<file path="src/rtl/mac_accumulator.sv">
// mac_accumulator
//   Streams signed Q8.8 operand pairs, forms a rounded Q8.8 product per beat
//   and accumulates the products into a wide accumulator. When a vector closes,
//   either on i_last or after MAX_LEN beats, the sum is clipped to 16-bit Q8.8
//   and held on the output until downstream takes it.
//
// Ports
//   clk      : clock, all state updates on the rising edge
//   rst      : asynchronous active-high reset
//   i_valid  : operand pair valid
//   i_a      : signed Q8.8 multiplicand
//   i_b      : signed Q8.8 multiplier
//   i_last   : final beat of the current vector
//   o_ready  : block accepts a beat this cycle (IDLE/ACCUM only)
//   o_valid  : o_result holds a finished dot product
//   o_result : saturated signed Q8.8 dot product
//   o_sat    : o_result was clipped
//   o_trunc  : vector was forced closed at MAX_LEN beats
//   i_ready  : downstream accepts o_result (only meaningful in DONE)
module mac_accumulator #(
  parameter int MAX_LEN = 512
) (
  input  logic               clk,
  input  logic               rst,
  input  logic               i_valid,
  input  logic signed [15:0] i_a,
  input  logic signed [15:0] i_b,
  input  logic               i_last,
  output logic               o_ready,
  output logic               o_valid,
  output logic signed [15:0] o_result,
  output logic               o_sat,
  output logic               o_trunc,
  input  logic               i_ready
);

  localparam logic [1:0] ST_IDLE  = 2'd0;
  localparam logic [1:0] ST_ACCUM = 2'd1;
  localparam logic [1:0] ST_DRAIN = 2'd2;
  localparam logic [1:0] ST_DONE  = 2'd3;

  localparam logic [9:0] LAST_IDX = 10'(MAX_LEN - 1);

  // (p + 0.5 LSB) >>> 8 : rounds half toward +inf
  function automatic logic signed [23:0] round_q8(input logic signed [31:0] p);
    logic signed [31:0] s;
    s = (p + 32'sd128) >>> 8;
    return 24'(s);
  endfunction

  function automatic logic signed [15:0] sat16(input logic signed [31:0] v);
    if (v > 32'sd32767)
      return 16'sh7fff;
    else if (v < -32'sd32768)
      return 16'sh8000;
    else
      return v[15:0];
  endfunction

  function automatic logic is_clipped(input logic signed [31:0] v);
    return (v > 32'sd32767) || (v < -32'sd32768);
  endfunction

  logic [1:0]  state_q, state_d;
  logic [9:0]  cnt_q, cnt_d;
  logic        drain_q, drain_d;
  logic        trunc_q, trunc_d;

  logic               accept;
  logic               beat_last;
  logic signed [31:0] prod_p0;

  logic signed [23:0] term_p1_q;
  logic               vld_p1_q;
  logic               first_p1_q;
  logic signed [31:0] acc_p2_q;

  assign o_ready   = ~rst && ((state_q == ST_IDLE) || (state_q == ST_ACCUM));
  assign accept    = i_valid && o_ready;
  // The MAX_LEN-th beat closes the vector even without i_last
  assign beat_last = i_last || (cnt_q == LAST_IDX);
  assign prod_p0   = $signed({{16{i_a[15]}}, i_a}) * $signed({{16{i_b[15]}}, i_b});

  always_comb begin
    state_d = state_q;
    cnt_d   = cnt_q;
    drain_d = drain_q;
    trunc_d = trunc_q;
    case (state_q)
      ST_IDLE, ST_ACCUM: begin
        if (accept) begin
          cnt_d   = cnt_q + 10'd1;
          drain_d = 1'b0;
          trunc_d = !i_last && (cnt_q == LAST_IDX);
          state_d = beat_last ? ST_DRAIN : ST_ACCUM;
        end
      end
      ST_DRAIN: begin
        // Two cycles: one for the accumulate, one to register the outputs
        drain_d = ~drain_q;
        if (drain_q) state_d = ST_DONE;
      end
      ST_DONE: begin
        if (i_ready) begin
          state_d = ST_IDLE;
          cnt_d   = 10'd0;
        end
      end
      default: state_d = ST_IDLE;
    endcase
  end

  always_ff @(posedge clk or posedge rst) begin
    if (rst) begin
      state_q <= ST_IDLE;
      cnt_q   <= 10'd0;
      drain_q <= 1'b0;
      trunc_q <= 1'b0;
    end else begin
      state_q <= state_d;
      cnt_q   <= cnt_d;
      drain_q <= drain_d;
      trunc_q <= trunc_d;
    end
  end

  // Stage p1: rounded product registered at the accept edge
  // Stage p2: accumulator, loads on the first beat of a vector
  always_ff @(posedge clk or posedge rst) begin
    if (rst) begin
      term_p1_q  <= '0;
      vld_p1_q   <= 1'b0;
      first_p1_q <= 1'b0;
      acc_p2_q   <= '0;
    end else begin
      vld_p1_q <= accept;
      if (accept) begin
        term_p1_q  <= round_q8(prod_p0);
        first_p1_q <= (cnt_q == 10'd0);
      end
      if (vld_p1_q)
        acc_p2_q <= first_p1_q ? 32'(term_p1_q) : acc_p2_q + 32'(term_p1_q);
    end
  end

  // Output stage: loaded on the second drain cycle, held through DONE
  always_ff @(posedge clk or posedge rst) begin
    if (rst) begin
      o_valid  <= 1'b0;
      o_result <= '0;
      o_sat    <= 1'b0;
      o_trunc  <= 1'b0;
    end else if ((state_q == ST_DRAIN) && drain_q) begin
      o_valid  <= 1'b1;
      o_result <= sat16(acc_p2_q);
      o_sat    <= is_clipped(acc_p2_q);
      o_trunc  <= trunc_q;
    end else if ((state_q == ST_DONE) && i_ready) begin
      o_valid  <= 1'b0;
    end
  end

endmodule
</file>
<file path="config.mk">
export PLATFORM = asap7
export DESIGN_NAME = mac_accumulator
export DESIGN_NICKNAME = d
export VERILOG_FILES = /design/src/rtl/mac_accumulator.sv
export SDC_FILE = /design/constraint.sdc
export NUM_CORES = 1
export LEC_CHECK = 0
export BUFFER_PORTS_ARGS = -buffer_cell BUFx2_ASAP7_75t_R
export CORE_MARGIN = 1.2
export CORE_UTILIZATION = 35
export CORNER = BC
export DETAILED_ROUTE_END_ITERATION = 16
export PLACE_DENSITY = 0.55
export SETUP_SLACK_MARGIN = 30.0
export SYNTH_ARGS = -nofsm -noshare
export SYNTH_HDL_FRONTEND = slang
export SYNTH_SLANG_ARGS = --single-unit
</file>
<file path="constraint.sdc">
# times in ps, capacitances in fF
create_clock -name clk -period 2090 [get_ports clk]
set_input_delay 522.5 -clock clk [delete_from_list [all_inputs] [get_ports clk]]
set_output_delay 522.5 -clock clk [all_outputs]
set_load 1 [all_outputs]
</file>
==> Implementation_results.wiki, run 1 <==
{| class="wikitable"
! Metric !! Value
|-
| Launch instance of the worst register-to-register path || acc_p2_q[1]
|-
| Cell family contributing the most delay on the critical path || adder cells
|-
| Post-CTS sizing || 0
|-
| Number of placed I/O pins || 57
|-
| Worst hold path cell count || 1
|-
| Kind of capture point of the worst setup path || register
|-
| Routed vias/inst || 6.79
|-
| Unique masters post-synth || 47
|-
| Highest fanout seen on the critical path || 22
|-
| Worst path arrival time || 1237 ps
|-
| Fraction of registers with async set or reset after synthesis || 100%
|-
| Worst reg-to-reg path cell count || 15
|-
| Residual overflow from global routing || 0
|-
| Effective utilization at floorplan || 35.5%
|-
| Leading register cell type out of synthesis || DFFASRHQNx1_ASAP7_75t_R
|-
| Worst-Margin Slew || 210 ps
|-
| Max-slew violation total from the final report || 0
|-
| Number of vias in the routed layout || 15691
|-
| Timing-limited maximum frequency || 0.828 GHz
|-
| Total length of routed wires || 4.49 mm
|-
| Via count of the first global-routing pass || 14860
|-
| Avg WL per Cell || 1.94 um
|-
| Last weighted congestion value of the routability-driven placer || 0.567
|-
| Gate count of the mapped netlist || 2045
|-
| Path type of the worst min-delay path || reg -> reg
|-
| Die Ht || 28.3 um
|-
| Filler cells || 3344
|-
| Maximum number of pins on one net before global-route repair || 57
|-
| Number of max-cap violations || 0
|-
| Port bufs || 56
|-
| Hold_buf cts || 0
|-
| Maximum level of the CTS H-tree || 3
|-
| Xor and xnor fraction of the mapped netlist area || 10.8%
|-
| Synth top area cells || FAx1_ASAP7_75t_R, DFFASRHQNx1_ASAP7_75t_R, AND2x2_ASAP7_75t_R, INVx1_ASAP7_75t_R, XNOR2x2_ASAP7_75t_R
|-
| Utilization of the core after routing || 36.5%
|-
| Clock root buffer || BUFx8_ASAP7_75t_R
|-
| Std-Cell Core Area || 662 um^2
|-
| Ys Warns || 1
|-
| RSZ-0062 raised after global routing || no
|-
| Most area-hungry cell type in the Yosys netlist || FAx1_ASAP7_75t_R
|-
| Sequential area share after synthesis || 14.7%
|-
| Total of endpoints with negative setup slack in the final report || 0
|-
| Total global-route track usage || 6.94%
|-
| Capture instance of the worst register-to-register path || acc_p2_q[31]
|-
| Detailed placement HPWL || 3.60 mm
|-
| CP max stage delay || 81 ps
|-
| Adder and majority cell fraction of the synthesized area || 23.4%
|-
| Remaining routing DRC violations || 0
|-
| M4 Wirelength || 284 um
|-
| Post-synthesis instance area || 235 um^2
|-
| Proportion of netlist area held by the largest area contributor || 19.9%
|-
| CP required || 2119 ps
|-
| Clock tree from TritonCTS || built
|-
| Clock period minus final worst setup slack || 1208 ps
|-
| Simple-Gate Fraction of Synth Area || 22.6%
|-
| Global-route wire length before repair || 7.42 mm
|-
| Setup Total Neg Slack || 0 ps
|-
| Fin nets || 2334
|-
| Inserted Diodes || 0
|-
| Count of nets left with antenna violations after detail routing || 0
|-
| Clock Latency Late Sink || 44 ps
|-
| Critical hold path startpoint || o_sat
|-
| Worst R2R Setup Slack || 1684 ps
|-
| Num CTS Buffers || 9
|-
| Max-slew headroom || 34.3%
|-
| Wire length the detailed router placed on M2 || 1.91 mm
|-
| Number of buffers on the longest clock path || 2
|-
| Number of violations reported at the end of detailed-routing iteration 0 || 447
|-
| Number of placement rows || 95
|-
| Total Die Area || 801 um^2
|-
| Start-to-end type of the worst setup path || in -> reg
|-
| Post-route clock skew || 3.09 ps
|-
| Endpoints failing hold || 0
|-
| Number of buffer and inverter instances along the worst setup path || 2
|-
| Period utilisation layout || 57.8%
|-
| Share of final-layout standard cells stronger than drive strength 1 || 34.4%
|-
| Area grow syn2layout || 3.02%
|-
| M3 layer wire length in the routed design || 2.21 mm
|-
| Endpoint, Worst Hold || o_sat
|-
| Post-CTS setup buffers || 0
|-
| Cell with the biggest individual delay on the critical path || FAx1_ASAP7_75t_R
|-
| Clk sink count || 91
|-
| Worst setup SP type || input pin
|-
| Flop and latch count out of synthesis || 91
|-
| Die Wd || 28.3 um
|-
| Compound-Gate Fraction of Synth Area || 15.3%
|-
| Main combinational cell family by area after synthesis || adder cells
|-
| Run status || complete, no violations
|-
| Clock Pin Slew Worst Setup and Hold Paths || 15 ps
|-
| Drt first pass iters || 4
|-
| Mean area per synthesized cell || 0.115 um^2
|}
==> registers in the layout, indices dropped and copies added (netlist names) <==
name        count
acc_p2_q       32
term_p1_q      24
o_result       16
cnt_q          10
state_q         2
drain_q         1
first_p1_q      1
o_sat           1
o_trunc         1
o_valid         1
trunc_q         1
vld_p1_q        1
==> Yosys cell counts (3+ instances only) <==
library cell	n
OA31x2_ASAP7_75t_R	8
OR3x2_ASAP7_75t_R	3
OR5x1_ASAP7_75t_R	5
BUFx3_ASAP7_75t_R	9
OA21x2_ASAP7_75t_R	61
OAI21x1_ASAP7_75t_R	21
XOR2x2_ASAP7_75t_R	69
FAx1_ASAP7_75t_R	229
NOR2x1_ASAP7_75t_R	69
AO32x1_ASAP7_75t_R	18
DFFASRHQNx1_ASAP7_75t_R	91
AND4x1_ASAP7_75t_R	17
BUFx4f_ASAP7_75t_R	3
OR3x1_ASAP7_75t_R	32
AND3x1_ASAP7_75t_R	57
OR2x2_ASAP7_75t_R	49
AND5x1_ASAP7_75t_R	7
MAJx2_ASAP7_75t_R	63
AOI22x1_ASAP7_75t_R	10
AND2x2_ASAP7_75t_R	263
NAND2x1_ASAP7_75t_R	59
OR4x1_ASAP7_75t_R	15
AOI21x1_ASAP7_75t_R	37
AO21x1_ASAP7_75t_R	95
INVx1_ASAP7_75t_R	458
OA211x2_ASAP7_75t_R	19
OA22x2_ASAP7_75t_R	6
OAI22x1_ASAP7_75t_R	9
AO221x1_ASAP7_75t_R	8
XNOR2x2_ASAP7_75t_R	87
AO22x1_ASAP7_75t_R	20
NOR3x1_ASAP7_75t_R	6
BUFx2_ASAP7_75t_R	120
BUFx6f_ASAP7_75t_R	5
==> metrics by stage <==
step | instances | setup slack (ps) | hold WS, ps | cell area, um^2
finish | 2311 | 882 | 38.9 | 242
global route | 2311 | 854 | 41.3 | 242
CTS | 2311 | 886 | 39.3 | 242
detailed placement | 2295 | 842 | 39.1 | 239
global placement | 2295 | 854 | 38.3 | 239
floorplan | 2135 | 806 | 37.3 | 239
==> cells in the final DEF (no fill, tap or decap), drive strengths merged, types with 58 or more instances in the layout <==
cell and n:
AND2 264, AND3 58, AO21 95, BUF 73, DFFASRHQN 91, FA 229
INV 461, MAJ 63, NAND2 59, NOR2 69, OA21 61, TIEHI 91
XNOR2 89, XOR2 69
==> logic make-up (layout without fill, tap and decap cells) <==
family,after synthesis,count (layout)
xor+xnor,158,158
fa+ha+maj,292,292
flops,91,91
simple gates,588,588
compound gates,318,318
buf+inv,597,535
other cells,1,91
==> layer usage <==
metal  vias up  GRT usage [%]  part of all wire [%]
M3         657           13.9                    49
M6           0              0                     0
M1        5764              -                     -
M4          63          0.910                   6.3
M2        9207           17.6                    43
M7           -              0                     0
M5           0           1.27                   1.8
==> worst max-delay path by stage <==
stage / cells past startpoint / start / slack, ps / endpoint
6_report: 26 / i_b[2] / 882 / term_p1_q[21]
5_1_grt: 26 / i_b[2] / 854 / term_p1_q[21]
4_1_cts: 26 / i_b[2] / 886 / term_p1_q[21]
3_5_place_dp: 26 / i_b[2] / 842 / term_p1_q[21]
3_3_place_gp: 26 / i_b[2] / 854 / term_p1_q[21]
2_1_floorplan: 2 / rst / 806 / o_ready
==> cell type report <==
class | instances | area (um^2) | share of cell area, %
multi-input cells | 1356 | 169 | 70.0
clock buffers | 12 | 2.06 | 0.850
well taps | 238 | 6.94 | 2.87
repair buffers | 61 | 4.52 | 1.87
flip-flops and latches | 91 | 34.5 | 14.3
clock inverters | 4 | 0.583 | 0.241
inverters | 458 | 20.0 | 8.29
tie cells | 91 | 3.98 | 1.65
Power of run 1 is left out: the tool's default activity adds up to more than one toggle a clock period on the data nets, which glitch-free logic cannot reach.
==> run 2: changes to the inputs <==
--- a/config.mk
+++ b/config.mk
@@ -10,7 +10,7 @@
 export CORE_UTILIZATION = 35
 export CORNER = BC
 export DETAILED_ROUTE_END_ITERATION = 16
-export PLACE_DENSITY = 0.55
+export PLACE_DENSITY = 0.57
 export SETUP_SLACK_MARGIN = 30.0
 export SYNTH_ARGS = -nofsm -noshare
 export SYNTH_HDL_FRONTEND = slang
==> constraint.sdc (replaced) <==
# times in ps, capacitances in fF
create_clock -name clk -period 1040 [get_ports clk]
set_input_delay 260 -clock clk [delete_from_list [all_inputs] [get_ports clk]]
set_output_delay 260 -clock clk [all_outputs]
set_load 1 [all_outputs]
==> Implementation_results.wiki, run 2 (synthesis results as in run 1) <==
{| class="wikitable"
! Metric !! Value
|-
| Number of violations reported at the end of detailed-routing iteration 0 || 431
|-
| Highest fanout seen on the critical path || 25
|-
| Worst-Margin Slew || 213 ps
|-
| Total length of routed wires || 4.42 mm
|-
| Port bufs || 56
|-
| Last weighted congestion value of the routability-driven placer || 0.568
|-
| Period utilisation layout || 88.3%
|-
| Count of nets left with antenna violations after detail routing || 0
|-
| Flip-flop count of the largest register after layout || 32
|-
| Inserted Diodes || 0
|-
| Utilization of the core after routing || 36.6%
|-
| Worst setup SP type || input pin
|-
| Detailed placement HPWL || 3.55 mm
|-
| Clock root buffer || BUFx8_ASAP7_75t_R
|-
| Via count of the first global-routing pass || 14924
|-
| Max-slew headroom || 33.4%
|-
| Timing-limited maximum frequency || 1.09 GHz
|-
| Residual overflow from global routing || 0
|-
| Effective utilization at floorplan || 35.5%
|-
| Share of final-layout standard cells stronger than drive strength 1 || 34.5%
|-
| Clock Latency Late Sink || 43 ps
|-
| Post-route clock skew || 2.95 ps
|-
| M3 layer wire length in the routed design || 2.21 mm
|-
| Hold_buf cts || 0
|-
| Worst path arrival time || 947 ps
|-
| Total Die Area || 801 um^2
|-
| Top register by number of flip-flops || acc_p2_q
|-
| Global-route wire length before repair || 7.36 mm
|-
| Path type of the worst min-delay path || reg -> reg
|-
| Clock Pin Slew Worst Setup and Hold Paths || 14 ps
|-
| Total global-route track usage || 6.83%
|-
| CP required || 1069 ps
|-
| Start-to-end type of the worst setup path || in -> reg
|-
| Die Wd || 28.3 um
|-
| Registers with the highest flip-flop counts || acc_p2_q x32, term_p1_q x24, o_result x16
|-
| M4 Wirelength || 303 um
|-
| Top library cells by usage in the layout, fill and taps aside || INVx1_ASAP7_75t_R, AND2x2_ASAP7_75t_R, FAx1_ASAP7_75t_R, AO21x1_ASAP7_75t_R
|-
| Std-Cell Core Area || 662 um^2
|-
| Maximum level of the CTS H-tree || 3
|-
| Number of buffers on the longest clock path || 2
|-
| Die Ht || 28.3 um
|-
| Drt first pass iters || 4
|-
| Clk sink count || 91
|-
| Remaining routing DRC violations || 0
|-
| Number of placement rows || 95
|-
| Area grow syn2layout || 3.09%
|-
| Total of endpoints with negative setup slack in the final report || 0
|-
| Endpoints failing hold || 0
|-
| RSZ-0062 raised after global routing || no
|-
| Routed vias/inst || 6.74
|-
| Fin nets || 2336
|-
| Maximum number of pins on one net before global-route repair || 52
|-
| Top sig layer || M5
|-
| Num CTS Buffers || 9
|-
| Number of placed I/O pins || 57
|-
| Number of max-cap violations || 0
|-
| Most common library cell in the layout ignoring fill and taps || INVx1_ASAP7_75t_R
|-
| Number of vias in the routed layout || 15595
|-
| Wire length the detailed router placed on M2 || 1.84 mm
|-
| Kind of capture point of the worst setup path || register
|-
| Post-CTS setup buffers || 0
|-
| Clock period minus final worst setup slack || 918 ps
|-
| Post-CTS sizing || 0
|-
| Clock tree from TritonCTS || built
|-
| Setup Total Neg Slack || 0 ps
|-
| Avg WL per Cell || 1.91 um
|-
| Run status || complete, no violations
|-
| Max-slew violation total from the final report || 0
|}
## run 2: critical path, stage by stage
cell and delay, ps:
BUFx2_ASAP7_75t_R 28, AND2x2_ASAP7_75t_R 31, FAx1_ASAP7_75t_R 29, INVx1_ASAP7_75t_R 14
FAx1_ASAP7_75t_R 86, INVx1_ASAP7_75t_R 31, AND3x1_ASAP7_75t_R 28, FAx1_ASAP7_75t_R 43
XNOR2x2_ASAP7_75t_R 33, FAx1_ASAP7_75t_R 55, OR4x1_ASAP7_75t_R 32, OA31x2_ASAP7_75t_R 23
FAx1_ASAP7_75t_R 17, INVx1_ASAP7_75t_R 18, MAJx2_ASAP7_75t_R 25, MAJx2_ASAP7_75t_R 22
OA211x2_ASAP7_75t_R 25, OA21x2_ASAP7_75t_R 20, OA222x2_ASAP7_75t_R 23, OA21x2_ASAP7_75t_R 19
AOI22x1_ASAP7_75t_R 16, AO21x1_ASAP7_75t_R 18, XOR2x2_ASAP7_75t_R 24, OA21x2_ASAP7_75t_R 14
## run 2: metal layers
layer,vias to the layer above,global-route usage (%)
M7,-,0
M6,0,0
M5,0,1.10
M4,49,0.929
M3,702,14.0
M2,9080,17.1
M1,5764,-
## run 2: layout make-up
class | instances | area, um^2
Sequential cell | 91 | 34.5
Fill cell | 3341 | 420
Clock buffer | 12 | 2.06
Tap cell | 238 | 6.94
Tie cell | 91 | 3.98
Multi-Input combinational cell | 1356 | 169
Clock inverter | 4 | 0.583
Timing Repair Buffer | 63 | 4.69
Inverter | 458 | 20.0
## run 2: worst paths after layout
kind | start | to | slack, ps | cells after the start
setup / recovery | i_b[4] | term_p1_q[21] | 122 | 24
hold / removal | o_sat | o_sat | 39 | 1
hold reg to reg | o_sat | o_sat | 39 | 1
setup reg to reg | acc_p2_q[0] | acc_p2_q[31] | 634 | 15
max in group asynchronous | rst | acc_p2_q[28] | 700 | 4
min in group asynchronous | rst | term_p1_q[3] | 237 | 3
## run 2: metrics by stage
stage	hold WS [ps]	setup slack [ps]	instance area (um^2)	instances
floorplan	37.3	102	239	2135
detailed placement	39.0	82.2	239	2297
global placement	38.5	94.4	239	2297
CTS	39.3	127	242	2313
finish	38.8	122	242	2313
global route	40.9	97.4	242	2313
Power of run 2 is left out for the same reason.
==> run 3: changes to the inputs <==
--- a/config.mk
+++ b/config.mk
@@ -6,6 +6,7 @@
 export NUM_CORES = 1
 export LEC_CHECK = 0
 export BUFFER_PORTS_ARGS = -buffer_cell BUFx2_ASAP7_75t_R
+export CORE_ASPECT_RATIO = 2
 export CORE_MARGIN = 1.2
 export CORE_UTILIZATION = 35
 export CORNER = BC
==> Implementation_results.wiki, run 3 (synthesis results as in run 1) <==
{| class="wikitable"
! Metric !! Value
|-
| Effective utilization at floorplan || 35.3%
|-
| Max-slew headroom || 31.5%
|-
| Die Ht || 39.0 um
|-
| Library cell appearing most often on the critical path || FAx1_ASAP7_75t_R
|-
| Fin nets || 2336
|-
| Cell with the biggest individual delay on the critical path || FAx1_ASAP7_75t_R
|-
| Total Die Area || 809 um^2
|-
| Drt first pass iters || 5
|-
| Last weighted congestion value of the routability-driven placer || 0.552
|-
| Max-slew violation total from the final report || 0
|-
| Remaining routing DRC violations || 0
|-
| Post-route clock skew || 5.67 ps
|-
| Endpoint, Worst Hold || o_sat
|-
| Number of buffers on the longest clock path || 2
|-
| Clock Pin Slew Worst Setup and Hold Paths || 10 ps
|-
| Hold_buf cts || 0
|-
| Kind of capture point of the worst setup path || register
|-
| Clock period minus final worst setup slack || 931 ps
|-
| Capture instance of the worst register-to-register path || acc_p2_q[31]
|-
| Number of buffer and inverter instances along the worst setup path || 4
|-
| Die Wd || 20.7 um
|-
| Cell family contributing the most delay on the critical path || adder cells
|-
| Count of nets left with antenna violations after detail routing || 0
|-
| Number of placed I/O pins || 57
|-
| Detailed placement HPWL || 3.80 mm
|-
| Worst hold path cell count || 1
|-
| Port bufs || 56
|-
| Number of violations reported at the end of detailed-routing iteration 0 || 462
|-
| Number of max-cap violations || 0
|-
| Std-Cell Core Area || 665 um^2
|-
| Avg WL per Cell || 1.95 um
|-
| Start-to-end type of the worst setup path || in -> reg
|-
| Residual overflow from global routing || 0
|-
| Launch instance of the worst register-to-register path || acc_p2_q[0]
|-
| Most common library cell in the layout ignoring fill and taps || INVx1_ASAP7_75t_R
|-
| Clk sink count || 91
|-
| Worst R2R Setup Slack || 628 ps
|-
| Post-place instance area || 240 um^2
|-
| Number of placement rows || 135
|-
| Top library cells by usage in the layout, fill and taps aside || INVx1_ASAP7_75t_R, AND2x2_ASAP7_75t_R, FAx1_ASAP7_75t_R, AO21x1_ASAP7_75t_R
|-
| Global-route wire length before repair || 7.57 mm
|-
| Maximum number of pins on one net before global-route repair || 93
|-
| Period utilisation layout || 89.5%
|-
| Area grow syn2layout || 3.90%
|-
| Final Cell Area || 244 um^2
|-
| Worst reg-to-reg path cell count || 15
|-
| Critical hold path startpoint || o_sat
|-
| Inserted Diodes || 0
|-
| Total global-route track usage || 7.06%
|-
| Top register by number of flip-flops || acc_p2_q
|-
| Timing-limited maximum frequency || 1.07 GHz
|-
| Total length of routed wires || 4.57 mm
|-
| Registers with the highest flip-flop counts || acc_p2_q x32, term_p1_q x24, o_result x16
|-
| Endpoints failing hold || 0
|-
| Via count of the first global-routing pass || 15393
|-
| Post-CTS sizing || 0
|-
| Worst-Margin Slew || 219 ps
|-
| Clock Latency Late Sink || 50 ps
|-
| Run status || complete, no violations
|-
| Maximum level of the CTS H-tree || 3
|-
| Path type of the worst min-delay path || reg -> reg
|-
| Highest fanout seen on the critical path || 25
|-
| Worst setup SP type || input pin
|-
| Setup Total Neg Slack || 0 ps
|-
| Share of final-layout standard cells stronger than drive strength 1 || 34.5%
|-
| Routed vias/inst || 6.55
|-
| Worst path arrival time || 961 ps
|-
| Total of endpoints with negative setup slack in the final report || 0
|-
| Number of vias in the routed layout || 15360
|-
| CP max stage delay || 90 ps
|-
| RSZ-0062 raised after global routing || no
|-
| Post-CTS setup buffers || 0
|-
| Ordered cell list for the critical path || BUFx2, AND2x2, FAx1, INVx1, FAx1, INVx1, AND3x1, FAx1, XNOR2x2, FAx1, OR4x1, OA31x2, FAx1, INVx1, MAJx2, MAJx2, OA211x2, OA21x2, OA222x2, OA21x2, AOI22x1, AO21x1, XOR2x2, OA21x2
|-
| Clock root buffer || BUFx8_ASAP7_75t_R
|-
| CP required || 1071 ps
|-
| Num CTS Buffers || 9
|-
| Flip-flop count of the largest register after layout || 32
|-
| Clock tree from TritonCTS || built
|}
run 3: cell types whose count changed in the layout (fill, tap and decap cells not counted), sizes merged:
cell	change
CKINVDC	-1
BUF	+1
run 3: worst max path at each step:
stage,cells past startpoint,startpoint,end
floorplan,28,i_b[2],term_p1_q[21]
global placement,24,i_b[4],term_p1_q[21]
detailed placement,24,i_b[5],term_p1_q[21]
CTS,24,i_b[5],term_p1_q[21]
global route,24,i_b[5],term_p1_q[21]
finish,24,i_b[5],term_p1_q[21]
run 3: layer usage:
layer | up-vias | track usage, % | routed length [um]
M6 | 0 | 0 | 0
M7 | - | 0 | 0
M1 | 5760 | - | -
M5 | 0 | 1.26 | 72
M3 | 474 | 17.9 | 2810
M2 | 9083 | 13.5 | 1480
M4 | 43 | 0.827 | 205
run 3: cell type report:
type                       count  area (um^2)
sequential                    91         34.5
timing repair buffer          63         4.75
tap                          270         7.87
fill                        3339          421
inverter                     458         20.0
clock inverter                 3        0.248
tie                           91         3.98
clock buffer                  13         3.30
multi-input combinational   1356          169
run 3: worst reg2reg max path: cells and delay by family, from the launching register on:
kind	cells	stage delay [ps]
and+or+nand+nor	4	76
buffers and inverters	1	14
DFF	1	52
adders and majority gates	4	99
AOI/OAI and AO/OA	6	153
run 3: metrics by stage:
stage | std cells | hold slack [ps] | util (%) | setup WS, ps
floorplan | 2135 | 37.3 | - | 102
global placement | 2329 | 38.7 | 36.1 | 79.2
detailed placement | 2329 | 39.0 | 36.1 | 68.7
CTS | 2345 | 39.2 | 36.7 | 119
global route | 2345 | 40.7 | 36.7 | 85.7
finish | 2345 | 38.8 | 36.7 | 109
Power of run 3 is left out for the same reason.
